===== src/rtl/lfsr_rand_gen.sv =====
// lfsr_rand_gen: free-running Fibonacci LFSR with reseed/zero guard feeding a burst FSM over valid/ready.
// Define LFSR_RANGE_REJECT_EN to reject candidates above MAX_VAL; undefined emits raw lfsr[OUT_W-1:0].
module lfsr_rand_gen #(
    parameter int WIDTH = 8,
    parameter logic [WIDTH-1:0] TAPS = 8'hB8,
    parameter logic [WIDTH-1:0] SEED = 8'h01,
    parameter int OUT_W = 4,
    parameter int MAX_VAL = 9
) (
    input  logic             clk,
    input  logic             rst,
    input  logic             seed_load,
    input  logic [WIDTH-1:0] seed_in,
    input  logic             req,
    input  logic [7:0]       count,
    input  logic             out_ready,
    output logic             out_valid,
    output logic [OUT_W-1:0] out_data,
    output logic             out_last,
    output logic             busy,
    output logic             done
);
    typedef enum logic [1:0] {IDLE, GEN, HOLD} state_t;
`ifdef LFSR_RANGE_REJECT_EN
    localparam bit REJECT = 1'b1;
`else
    localparam bit REJECT = 1'b0;
`endif
    localparam logic [OUT_W-1:0] MAX_V = OUT_W'(MAX_VAL);
    state_t           state;
    logic [WIDTH-1:0] lfsr;
    logic [7:0]       remaining;
    logic [OUT_W-1:0] cand;
    logic             accept;
    assign cand   = lfsr[OUT_W-1:0];
    assign accept = !REJECT || cand <= MAX_V;
    assign busy   = state != IDLE;
    always_ff @(posedge clk or posedge rst) begin
        if (rst) begin
            state     <= IDLE;
            lfsr      <= SEED;
            remaining <= '0;
            out_valid <= 1'b0;
            out_data  <= '0;
            out_last  <= 1'b0;
            done      <= 1'b0;
        end else begin
            // reseed wins over stepping; a zero seed or zero state falls back to SEED
            lfsr <= seed_load ? (seed_in != '0 ? seed_in : SEED)
                  : (lfsr == '0 ? SEED : {lfsr[WIDTH-2:0], ^(lfsr & TAPS)});
            done <= 1'b0;
            case (state)
                IDLE: if (req && count != 8'd0) begin
                    remaining <= count;
                    state     <= GEN;
                end
                GEN: if (accept) begin
                    out_data  <= cand;
                    out_last  <= remaining == 8'd1;
                    out_valid <= 1'b1;
                    state     <= HOLD;
                end
                HOLD: if (out_ready) begin
                    out_valid <= 1'b0;
                    out_last  <= 1'b0;
                    remaining <= remaining - 8'd1;
                    done      <= remaining == 8'd1;
                    state     <= remaining == 8'd1 ? IDLE : GEN;
                end
                default: state <= IDLE;
            endcase
        end
    end
endmodule

===== config.mk =====
export PLATFORM = ihp-sg13g2
export DESIGN_NAME = lfsr_rand_gen
export DESIGN_NICKNAME = d
export VERILOG_FILES = /design/src/rtl/lfsr_rand_gen.sv
export SDC_FILE = /design/constraint.sdc
export NUM_CORES = 1
export LEC_CHECK = 0
export BUFFER_PORTS_ARGS = -buffer_cell sg13g2_buf_4
export CAP_MARGIN = 10
export CORE_AREA = 22 22 101 104
export DETAILED_ROUTE_END_ITERATION = 7
export DIE_AREA = 0 0 123 126
export GPL_TIMING_DRIVEN = 0
export SYNTH_ARGS = -nofsm -noshare
export SYNTH_HDL_FRONTEND = slang
export SYNTH_SLANG_ARGS = --single-unit

===== constraint.sdc =====
create_clock -name clk -period 1.7 [get_ports clk]
set_input_delay 0.34 -clock clk [delete_from_list [all_inputs] [get_ports clk]]
set_output_delay 0.34 -clock clk [all_outputs]
set_load 0.02 [all_outputs]

# Word level (Yosys, flattened, before mapping)
# Index checks and enable logic that the tools add are counted.
[word_totals] ff_bits=25 in_bits=21
[classes] n_addsub=1 n_eq_ne=5 mux=15 n_reduce_logical=12
[ops] cell="8-bit 2-to-1 mux" n=5
[ops] cell="8-bit one-hot mux with 2 select lines" n=1
[ops] cell="8-bit nonzero test" n=2
[ops] cell="8-bit by 1-bit == test with 1-bit output, second input constant" n=1
[ops] cell="8-bit zero test" n=1
[ops] cell="8-bit parity" n=1
[ops] cell="8-bit by 1-bit subtractor with 8-bit output, second input constant" n=1
[ops] cell="2-bit one-hot mux with 3 select lines" n=1
[ops] cell="2-bit nonzero test" n=3
[ops] cell="1-bit 2-to-1 mux" n=4
[ops] cell="2-bit 2-to-1 mux" n=2
[ops] cell="2-bit != test, second input constant" n=2
[ops] cell="1-bit one-hot mux with 2 select lines" n=2
[ops] cell="2-bit AND reduction" n=2
[ops] cell="3-bit AND reduction" n=1
[ops] cell="2-bit by 1-bit == test with 1-bit output, second input constant" n=1
[ops] cell="2-bit == test, second input constant" n=1
[ops] cell="2-bit zero test" n=1
[ops] cell="1-bit logical AND" n=1

# Logic depth before layout (Yosys ltp)
# Gate-level depths: netlist (run 1).
[depth] depth_word=4 mapped_depth=6

# Least setup slack after synthesis (run 1)
# Ideal clock, no wire load.
[synth_path] kind="input to register" startpoint="input port count[6]" endpoint="register remaining[7]" setup_ps=119 arrival_ps=866 setup_slack_ps=714 cell_stages=4 n_path_buf=0 path_cell_list="nor4_2 -> and2_1 -> o21ai_1 -> a21o_1"
[synth_between] elab_chain_len=4
[synth_rtl] item="start: declaration" line="15" source="input logic [7:0] count,"
[synth_rtl] item="8-bit nonzero test" line="53" source="IDLE: if (req && count != 8'd0) begin"
[synth_rtl] item="1-bit logical AND" line="53"
[synth_rtl] item="2-bit != test (no line)"
[synth_rtl] item="3-bit AND reduction (no line)"
[synth_rtl] item="end signal: assignment" line="54" source="remaining <= count;"
[synth_rtl] item="end signal: assignment" line="66" source="remaining <= remaining - 8'd1;"
[synth_rtl] item="end: declaration" line="32" source="logic [7:0] remaining;"
# No other way between the ends.
# A chain may end at the register's enable or synchronous reset.

# Worst setup path after layout (run 1)
[layout_path] startpoint="register state[1]" endpoint="register remaining[5]"
[layout_between] elab_chain_len=3
[layout_rtl] item="start: declaration" line="30" source="state_t state;"
[layout_rtl] item="start signal: assignment" line="68" source="state <= remaining == 8'd1 ? IDLE : GEN;"
[layout_rtl] item="2-bit == test or 2-bit zero test (tied branches)" line="52" source="case (state)"
[layout_rtl] item="2-bit != test (no line) or 2-bit nonzero test (tied branches)"
[layout_rtl] item="3-bit AND reduction (no line)"
# Parallel ways exist; a longest one is shown, timed or not.

==> flow_metrics.py, run 1 <==
metrics = {
    "sta": {
        "finalHoldViolCount": 0,
        "tightest_slew_ns": 0.3104,
        "period_share": 0.7545,
        "layout_setup_ws_ns": 0.4174,
        "max_clock_freq_mhz": 779.7,
        "max-slew-margin-rel": 0.8762,
        "report.final.slew_viol_count": 0,
        "drv_fanout": 0,
        "clock_skew_ns": 0.004597,
        "rsz0062_at_grt": "false",
        "period_needed_ns": 1.283,
        "setup_tns_ns": 0,
        "finalSetupViolCount": 0,
    },
    "cells_and_area": {
        "utilization": 0.4692,
        "drive_above_1_share": 0.2457,
        "regArea_um2": 1225,
        "fin_nets": 195,
        "diodes": 0,
        "multi_input_area_um2": 1031,
        "fill_cells": 376,
        "final_cell_mix": "buf_4 (33), dfrbpq_1 (25), inv_1 (17)",
        "area_delta_synth_final_pct": 22.15,
        "mostFrequentLayoutCell": "buf_4",
    },
    "yosys": {
        "yosys.cell_types.count": 30,
        "seq_area_frac_synth": 0.5102,
        "syn_area_um2": 2400,
        "synth_seq_cells": 25,
        "syn_inst": 133,
        "syn_avg_cell_area_um2": 18.05,
        "yosys_warnings": 1,
        "yosys-top-cells-area": "dfrbpq_1 (51%), mux2_1 (7.6%), o21ai_1 (4.5%), a21oi_1 (3.8%), inv_1 (3.2%)",
        "netlist.top_cell.by_area": "dfrbpq_1",
        "synth-main-ff-cell": "dfrbpq_1",
        "syn-num-nets": 154,
        "yosysTopAreaCellShare": 0.5102,
    },
    "pwr": {
        "ir_worst_vdd_mv": 3.644,
        "power.density_nw_per_um2": 711.9,
        "leakage_nw": 223.2,
    },
    "worst_setup_path": {
        "crit_chain": "buf_8 > buf_1 > nor2b_1 > buf_4 > buf_1 > nand4_1 > o21ai_1 > a22oi_1",
        "reg2reg_to": "remaining[5]$_DFFE_PP0P_",
        "path_delay_family": "buffers and inverters",
        "crit_fanout": 8,
        "cp_num_cells": 8,
        "r2r_slack_ns": 0.42,
        "cp.arrival_ns": 1.35,
        "cp-endpoint": "remaining[5]$_DFFE_PP0P_",
        "cp_common_cell": "buf_1",
        "max_stage_delay_ns": 0.20,
        "end_kind": "register",
        "cp.required_ns": 1.76,
        "path_buf_inv": 4,
        "critPathKind": "reg -> reg",
        "critPathSlowestCell": "dfrbpq_1",
        "rr_worst_depth": 8,
        "r2r-start": "state[1]$_DFFE_PP0P_",
        "cp-start-kind": "register",
        "timing.critical_path.from": "state[1]$_DFFE_PP0P_",
    },
    "routing": {
        "routed_wl_mm": 4.345,
        "drtIter0Drc": 116,
        "dr.pass1.iters": 5,
        "wl_metal4_um": 38,
        "avgRoutedWirePerCell_um": 24.83,
        "drc": 0,
        "via_count": 1067,
        "ant_nets": 0,
        "vias_per_cell": 6.097,
        "wl_metal2_mm": 2.567,
        "dr_wl_metal3_mm": 1.739,
    },
    "place": {
        "gp_congestion": 0.4918,
        "place_ws_ns": 0.4233,
        "dp_hpwl_mm": 3.516,
        "io_buffers": 27,
    },
    "grt": {
        "grt_pass1_vias": 1152,
        "track_usage": 0.04151,
        "antenna_found_initial": 0,
        "grt_max_degree": 9,
        "grt_pass1_wl_mm": 7.164,
        "overflow": 0,
    },
    "floorplan": {
        "die_y_um": 126,
        "dieArea_um2": 15500,
        "start_util": 0.3841,
        "core_area_um2": 6249,
        "fp.dieW_um": 123,
        "ios": 29,
        "row_count": 21,
        "tap_cells": 0,
    },
    "clock_tree": {
        "cts_num_sinks": 25,
        "cts_tree": "built",
        "insertion_delay_ns": 0.19,
        "post_cts_resized": 0,
        "htreeDepth": 2,
        "postCtsSetupBuffers": 0,
        "cts-hold-fix-buffers": 0,
        "cts-root-buf": "buf_4",
        "clock_path_buffers": 2,
        "clk_pin_slew_ns": 0.05,
        "cts_buffers": 5,
    },
    "min_path": {
        "min_path_type": "reg -> reg",
    },
    "outcome": {
        "outcome": "finished, final reports clean",
    },
    "job": {
        "cap_violations": 0,
    },
}
cells by family after synthesis:
kind of cell | after synthesis | share of synthesized area
AOI/OAI and AO/OA | 37 | 0.1624
buffers and inverters | 18 | 0.06047
xor gates and xnor gates | 2 | 0.01209
DFF | 25 | 0.5102
and+or+nand+nor | 41 | 0.1792
muxes | 10 | 0.07559
state kept, by name (all words and copies together), names as in the netlist:
| signal | count |
|---|---|
| done | 1 |
| state | 2 |
| remaining | 8 |
| out_data | 4 |
| out_valid | 1 |
| out_last | 1 |
| lfsr | 8 |
power by group:
part	switching, mW	internal [mW]
Clock	0.125	0.114
Sequential	0.118	1.07
Combinational	0.324	0.336
stage by stage:
step | instances | hold slack, ns | instance area, µm² | power [mW]
finish | 175 | 0.2863 | 2932 | 2.087
global route | 175 | 0.3119 | 2932 | 2.207
CTS | 175 | 0.2917 | 2932 | 2.102
detailed placement | 167 | 0.2787 | 2843 | 1.862
global placement | 160 | 0.2667 | 2792 | 1.827
floorplan | 133 | 0.2580 | 2400 | 1.611
worst reg2reg max path, delay by kind of cell, from the launching register on:
kind | cells | stage delay, ns
AO/OA/AOI/OAI | 2 | 0.13
AND/OR/NAND/NOR | 2 | 0.32
flip-flops | 1 | 0.20
buffers and inverters | 4 | 0.50
worst min-delay path by stage:
stage,from,endpoint,slack (ns),depth (start not counted)
2_1_floorplan,lfsr[0]$_DFF_PP1_,out_data[0]$_DFFE_PP0P_,0.26,1
3_3_place_gp,lfsr[0]$_DFF_PP1_,out_data[0]$_DFFE_PP0P_,0.27,1
3_5_place_dp,lfsr[0]$_DFF_PP1_,out_data[0]$_DFFE_PP0P_,0.28,1
4_1_cts,lfsr[0]$_DFF_PP1_,out_data[0]$_DFFE_PP0P_,0.29,1
5_1_grt,lfsr[0]$_DFF_PP1_,out_data[0]$_DFFE_PP0P_,0.31,1
6_report,lfsr[0]$_DFF_PP1_,out_data[0]$_DFFE_PP0P_,0.29,1
routing by layer:
layer   part of all wire  track usage
Metal5                 0            0
Metal4            0.0087            0
Metal3              0.40      0.06275
Metal2              0.59       0.1098
synth_stat cells (2+ instances only):
cell type / count
or2_1: 2
nor2_1: 4
mux2_1: 10
and2_1: 2
a22oi_1: 5
inv_1: 14
nand2_2: 2
nor4_1: 2
o21ai_1: 12
nor3_1: 4
nand3_1: 3
dfrbpq_1: 25
nand2_1: 7
nor4_2: 3
nand3b_1: 2
a221oi_1: 5
a21oi_1: 10
nand2b_1: 3
buf_8: 2
or4_1: 2
a21o_1: 5
layout make-up:
type	count	area share
multi-input combinational	90	0.3515
timing repair buffer	34	0.1510
inverter	14	0.02599
sequential	25	0.4177
buffer	4	0.02351
clock buffer	5	0.02475
clock inverter	3	0.005569
Note: power is estimated with default switching activity, not from simulation.
==> inputs of run 2 (changes only) <==
==> constraint.sdc (replaced) <==
create_clock -name clk -period 1.1 [get_ports clk]
set_input_delay 0.22 -clock clk [delete_from_list [all_inputs] [get_ports clk]]
set_output_delay 0.22 -clock clk [all_outputs]
set_load 0.02 [all_outputs]
==> run 2 against run 1 <==
Net effect: setup slack worse by 0.34 ns; utilization grew 1.1 points; die area stayed put; highest routed layer unchanged; global-route usage rose by 0.065 points; critical endpoint is now remaining[4]$_DFFE_PP0P_.
==> flow_metrics.py, run 2 (same netlist as run 1, synthesis figures left out) <==
metrics = {
    "outcome": {
        "outcome": "finished, final reports clean",
    },
    "pwr": {
        "p_seq_frac": 0.555,
        "leakage_nw": 220.3,
        "swShare": 0.2708,
        "power.switching_uw": 898.8,
        "p_int_mw": 2.420,
        "total_power_mw": 3.319,
        "power.density_nw_per_um2": 1106,
        "p_clk_frac": 0.112,
        "combPwrFrac": 0.334,
        "ir_worst_vdd_mv": 8.454,
    },
    "cells_and_area": {
        "fill_cells": 372,
        "fin_area_um2": 3001,
        "area_delta_synth_final_pct": 25.02,
        "fin_nets": 200,
        "mostFrequentLayoutCell": "buf_4",
        "final_cell_mix": "buf_4 (32), dfrbpq_1 (24), inv_1 (17)",
        "drive_above_1_share": 0.2611,
        "top_regs": "lfsr: 8 flops, remaining: 8 flops, out_data: 4 flops",
        "regArea_um2": 1227,
        "finalNonFillerCells": 180,
        "diodes": 0,
        "multi_input_area_um2": 1034,
    },
    "clock_tree": {
        "cts-root-buf": "buf_4",
        "clock_path_buffers": 2,
        "cts_num_sinks": 25,
        "cts_tree": "built",
        "htreeDepth": 2,
        "insertion_delay_ns": 0.19,
        "cts_buffers": 5,
        "clk_pin_slew_ns": 0.05,
    },
    "worst_setup_path": {
        "critPathSlowestCell": "dfrbpq_1",
        "cp_common_cell": "buf_8",
        "cp.required_ns": 1.19,
        "rr_worst_depth": 6,
        "cp.arrival_ns": 1.11,
        "crit_chain": "buf_8 > buf_8 > nand3b_1 > nor2b_2 > a221oi_1 > a21o_1",
        "r2r_slack_ns": 0.08,
        "critPathKind": "reg -> reg",
        "reg2reg_to": "remaining[4]$_DFFE_PP0P_",
        "r2r-start": "state[1]$_DFFE_PP0P_",
        "max_stage_delay_ns": 0.20,
        "crit_fanout": 8,
        "cp-start-kind": "register",
        "end_kind": "register",
    },
    "sta": {
        "max-slew-margin-rel": 0.9015,
        "period_needed_ns": 1.023,
        "finalSetupViolCount": 0,
        "rsz0062_at_grt": "false",
        "drv_fanout": 0,
        "layout_setup_ws_ns": 0.07684,
        "max_clock_freq_mhz": 977.4,
        "clock_skew_ns": 0.005318,
        "report.final.slew_viol_count": 0,
        "setup_tns_ns": 0,
        "tightest_slew_ns": 0.2470,
        "period_share": 0.9301,
        "finalHoldViolCount": 0,
    },
    "routing": {
        "dr.pass1.iters": 5,
        "drtIter0Drc": 151,
        "drc": 0,
        "via_count": 1087,
        "ant_nets": 0,
        "vias_per_cell": 6.039,
        "routed_wl_mm": 4.451,
        "avgRoutedWirePerCell_um": 24.73,
    },
    "grt": {
        "grt_max_degree": 9,
        "track_usage": 0.04217,
        "grt_pass1_wl_mm": 7.272,
        "overflow": 0,
        "grt_pass1_vias": 1170,
        "antenna_found_initial": 0,
    },
    "place": {
        "gp_congestion": 0.4918,
        "place_ws_ns": -0.1767,
        "dp_hpwl_mm": 3.516,
        "io_buffers": 27,
        "dpl_cell_area_um2": 2843,
        "placed_cells": 167,
    },
    "floorplan": {
        "start_util": 0.3841,
        "die_y_um": 126,
        "ios": 29,
        "row_count": 21,
        "core_area_um2": 6249,
        "tap_cells": 0,
        "dieArea_um2": 15500,
        "fp.dieW_um": 123,
    },
    "job": {
        "cap_violations": 0,
    },
    "min_path": {
        "hp-start": "out_ready",
        "min_path_type": "in -> reg",
        "whs_path_depth": 2,
        "hold_end": "state[1]$_DFFE_PP0P_",
    },
}
[run 2: timing repair]
action,4_1_cts,5_1_grt
resized for setup,4,4
hold buffers,0,0
setup endpoints to repair,7,8
endpoints found under the hold margin,0,0
setup buffers,3,3
pin swaps,2,5
[run 2: through the flow]
stage	hold WS, ns	utilization
floorplan	0.2580	-
global placement	0.2667	0.4469
detailed placement	0.2787	0.4550
CTS	0.2067	0.4750
global route	0.2043	0.4803
finish	0.2111	0.4803
[run 2: power groups by stage]
stage               clock (mW)  combinational, mW  sequential, mW
detailed placement           0               1.02            1.86
finish                   0.370               1.11            1.84
CTS                      0.383               1.07            1.84
global route             0.411               1.22            1.87
floorplan                    0              0.629            1.86
global placement             0              0.983            1.84
[run 2: routing by layer]
layer,wire (µm),global-route usage,vias up
Metal1,-,-,592
Metal2,2632,0.1114,483
Metal3,1781,0.06388,12
Metal4,37,0,0
Metal5,0,0,-
[run 2: layout make-up]
cell class,instances,share of cell area
plain buffers,3,0.01814
flip-flops and latches,25,0.4087
multi-input cells,90,0.3446
clock buffers,5,0.02418
inverters,14,0.02539
repair buffers,40,0.1735
clock inverters,3,0.005441
[run 2: worst max-delay path by stage]
stage / startpoint / end / depth (start not counted)
after floorplan: remaining[5]$_DFFE_PP0P_ / out_last$_DFFE_PP0P_ / 4
after global placement: rst / remaining[1]$_DFFE_PP0P_ / 2
after detailed placement: state[1]$_DFFE_PP0P_ / remaining[5]$_DFFE_PP0P_ / 8
after CTS: state[1]$_DFFE_PP0P_ / remaining[4]$_DFFE_PP0P_ / 8
after global routing: state[1]$_DFFE_PP0P_ / remaining[2]$_DFFE_PP0P_ / 7
final: state[1]$_DFFE_PP0P_ / remaining[4]$_DFFE_PP0P_ / 6
[run 2: critical path, delay by kind of cell, from the launching register on]
kind / cells / cell delay [ns]
DFF: 1 / 0.20
and+or+nand+nor: 2 / 0.33
buffers and inverters: 2 / 0.15
AOI/OAI and AO/OA: 2 / 0.24
==> inputs of run 3 (changes only) <==
--- a/config.mk
+++ b/config.mk
@@ -5,8 +5,7 @@
 export SDC_FILE = /design/constraint.sdc
 export NUM_CORES = 1
 export LEC_CHECK = 0
-export BUFFER_PORTS_ARGS = -buffer_cell sg13g2_buf_4
-export CAP_MARGIN = 10
+export BUFFER_PORTS_ARGS = -buffer_cell sg13g2_buf_2
 export CORE_AREA = 22 22 101 104
 export DETAILED_ROUTE_END_ITERATION = 7
 export DIE_AREA = 0 0 123 126
==> run 3 against run 2 <==
Net effect: die area stayed put; power is 2.0% lower; highest routed layer unchanged; setup slack worse by 0.015 ns; final cell count is 2.2% higher; hold slack hardly changed; sequential power hardly changed; maximum frequency is 1.4% lower; critical path depth is 1 higher; utilization is 1.9 points lower; final area is 4.1% lower; combinational power is 6% lower; sequential share of layout area is 1.7 points higher.
==> flow_metrics.py, run 3 (same netlist as run 1, synthesis figures left out) <==
metrics = {
    "outcome": {
        "outcome": "finished, final reports clean",
    },
    "min_path": {
        "min_path_type": "in -> reg",
    },
    "grt": {
        "grt_pass1_vias": 1164,
        "antenna_found_initial": 0,
        "track_usage": 0.04374,
        "grt_pass1_wl_mm": 7.509,
        "grt_busiest_layer": "Metal2",
        "metal4_usage": 0,
        "overflow": 0,
        "grt_max_degree": 9,
        "gr-usage-metal2": 0.1240,
        "use_metal3": 0.06005,
    },
    "sta": {
        "report.final.slew_viol_count": 0,
        "clock_skew_ns": 0.008960,
        "rsz0062_at_grt": "false",
        "tightest_slew_ns": 0.2312,
        "period_needed_ns": 1.038,
        "finalHoldViolCount": 0,
        "finalSetupViolCount": 0,
        "whs_ns": 0.2115,
        "max-slew-margin-rel": 0.9078,
        "period_share": 0.9435,
        "max_clock_freq_mhz": 963.5,
        "drv_fanout": 0,
    },
    "floorplan": {
        "start_util": 0.3841,
        "die_y_um": 126,
        "ios": 29,
        "tap_cells": 0,
        "fp.dieW_um": 123,
        "row_count": 21,
        "core_area_um2": 6249,
        "dieArea_um2": 15500,
    },
    "worst_setup_path": {
        "crit_fanout": 8,
        "r2r_slack_ns": 0.06,
        "reg2reg_to": "remaining[6]$_DFFE_PP0P_",
        "cp.required_ns": 1.18,
        "cp-start-kind": "register",
        "cp.arrival_ns": 1.12,
        "cp-endpoint": "remaining[6]$_DFFE_PP0P_",
        "timing.critical_path.from": "state[1]$_DFFE_PP0P_",
        "rr_worst_depth": 7,
        "r2r-start": "state[1]$_DFFE_PP0P_",
        "end_kind": "register",
        "critPathKind": "reg -> reg",
    },
    "clock_tree": {
        "cts_num_sinks": 25,
        "insertion_delay_ns": 0.20,
        "cts_buffers": 5,
        "clock_path_buffers": 2,
        "cts-hold-fix-buffers": 0,
        "cts_tree": "built",
        "cts-root-buf": "buf_4",
        "htreeDepth": 2,
        "clk_pin_slew_ns": 0.05,
    },
    "routing": {
        "drc": 0,
        "routed_wl_mm": 4.683,
        "avgRoutedWirePerCell_um": 25.45,
        "drtIter0Drc": 51,
        "dr.pass1.iters": 4,
        "vias_per_cell": 6.364,
        "via_count": 1171,
        "ant_nets": 0,
    },
    "place": {
        "dp_hpwl_mm": 3.611,
        "gp_congestion": 0.4930,
        "io_buffers": 27,
    },
    "cells_and_area": {
        "final_cell_mix": "buf_2 (28), dfrbpq_1 (25), inv_1 (17)",
        "top_regs": "lfsr: 8 flops, remaining: 8 flops, out_data: 4 flops",
        "fin_nets": 204,
        "diodes": 0,
        "area_delta_synth_final_pct": 19.95,
        "drive_above_1_share": 0.2554,
        "mostFrequentLayoutCell": "buf_2",
    },
    "pwr": {
        "power.density_nw_per_um2": 1129,
        "ir_worst_vdd_mv": 7.154,
        "leakage_nw": 223.3,
        "total_power_mw": 3.252,
    },
    "job": {
        "cap_violations": 0,
    },
}
==> run 3: timing repair <==
item                       CTS  global route
setup endpoints to repair    7             6
pin swaps                    2             4
resized for setup            5             1
setup buffers                1             8
==> run 3: worst min path at each step <==
stage	from	to	cells after the start
finish	out_ready	state[1]$_DFFE_PP0P_	2
global route	seed_in[5]	lfsr[5]$_DFF_PP0_	2
CTS	out_ready	state[1]$_DFFE_PP0P_	2
detailed placement	lfsr[0]$_DFF_PP1_	out_data[0]$_DFFE_PP0P_	1
global placement	lfsr[0]$_DFF_PP1_	out_data[0]$_DFFE_PP0P_	1
floorplan	lfsr[0]$_DFF_PP1_	out_data[0]$_DFFE_PP0P_	1
==> run 3: report_power, final <==
part | switching [mW] | internal, mW
clock network | 0.203 | 0.176
registers | 0.181 | 1.65
logic | 0.518 | 0.519
total | 0.903 | 2.35
==> run 3: critical path, cell delays in order (launching register included) <==
cell and delay [ns]:
dfrbpq_1 0.20, buf_8 0.08, buf_4 0.10, nor2b_2 0.16, buf_8 0.12, nand3_1 0.07
o21ai_1 0.07, a21o_1 0.13
==> run 3: routing by layer <==
metal	routed length [µm]	vias to the layer above
Metal5	0	-
Metal4	91	0
Metal3	1861	29
Metal2	2730	543
Metal1	-	599
==> run 3: area by class of cell <==
type	instances	area [µm²]
clock buffer	5	72.58
sequential	25	1225
inverter	14	76.20
clock inverter	3	16.33
fill	377	3369
multi-input combinational	90	1034
timing repair buffer	44	401.0
buffer	3	54.43
==> run 3: metrics by stage <==
stage / util / setup TNS (ns) / instances / setup WS (ns) / instance area, µm²
3_5_place_dp: 0.4326 / -0.7883 / 168 / -0.1996 / 2703
4_1_cts: 0.4512 / 0 / 177 / 0.002491 / 2820
6_report: 0.4608 / 0 / 184 / 0.06213 / 2879
5_1_grt: 0.4608 / 0 / 184 / 0.003658 / 2879
2_1_floorplan: - / 0 / 133 / 0.2234 / 2400
3_3_place_gp: 0.4233 / 0 / 160 / 0.009250 / 2645
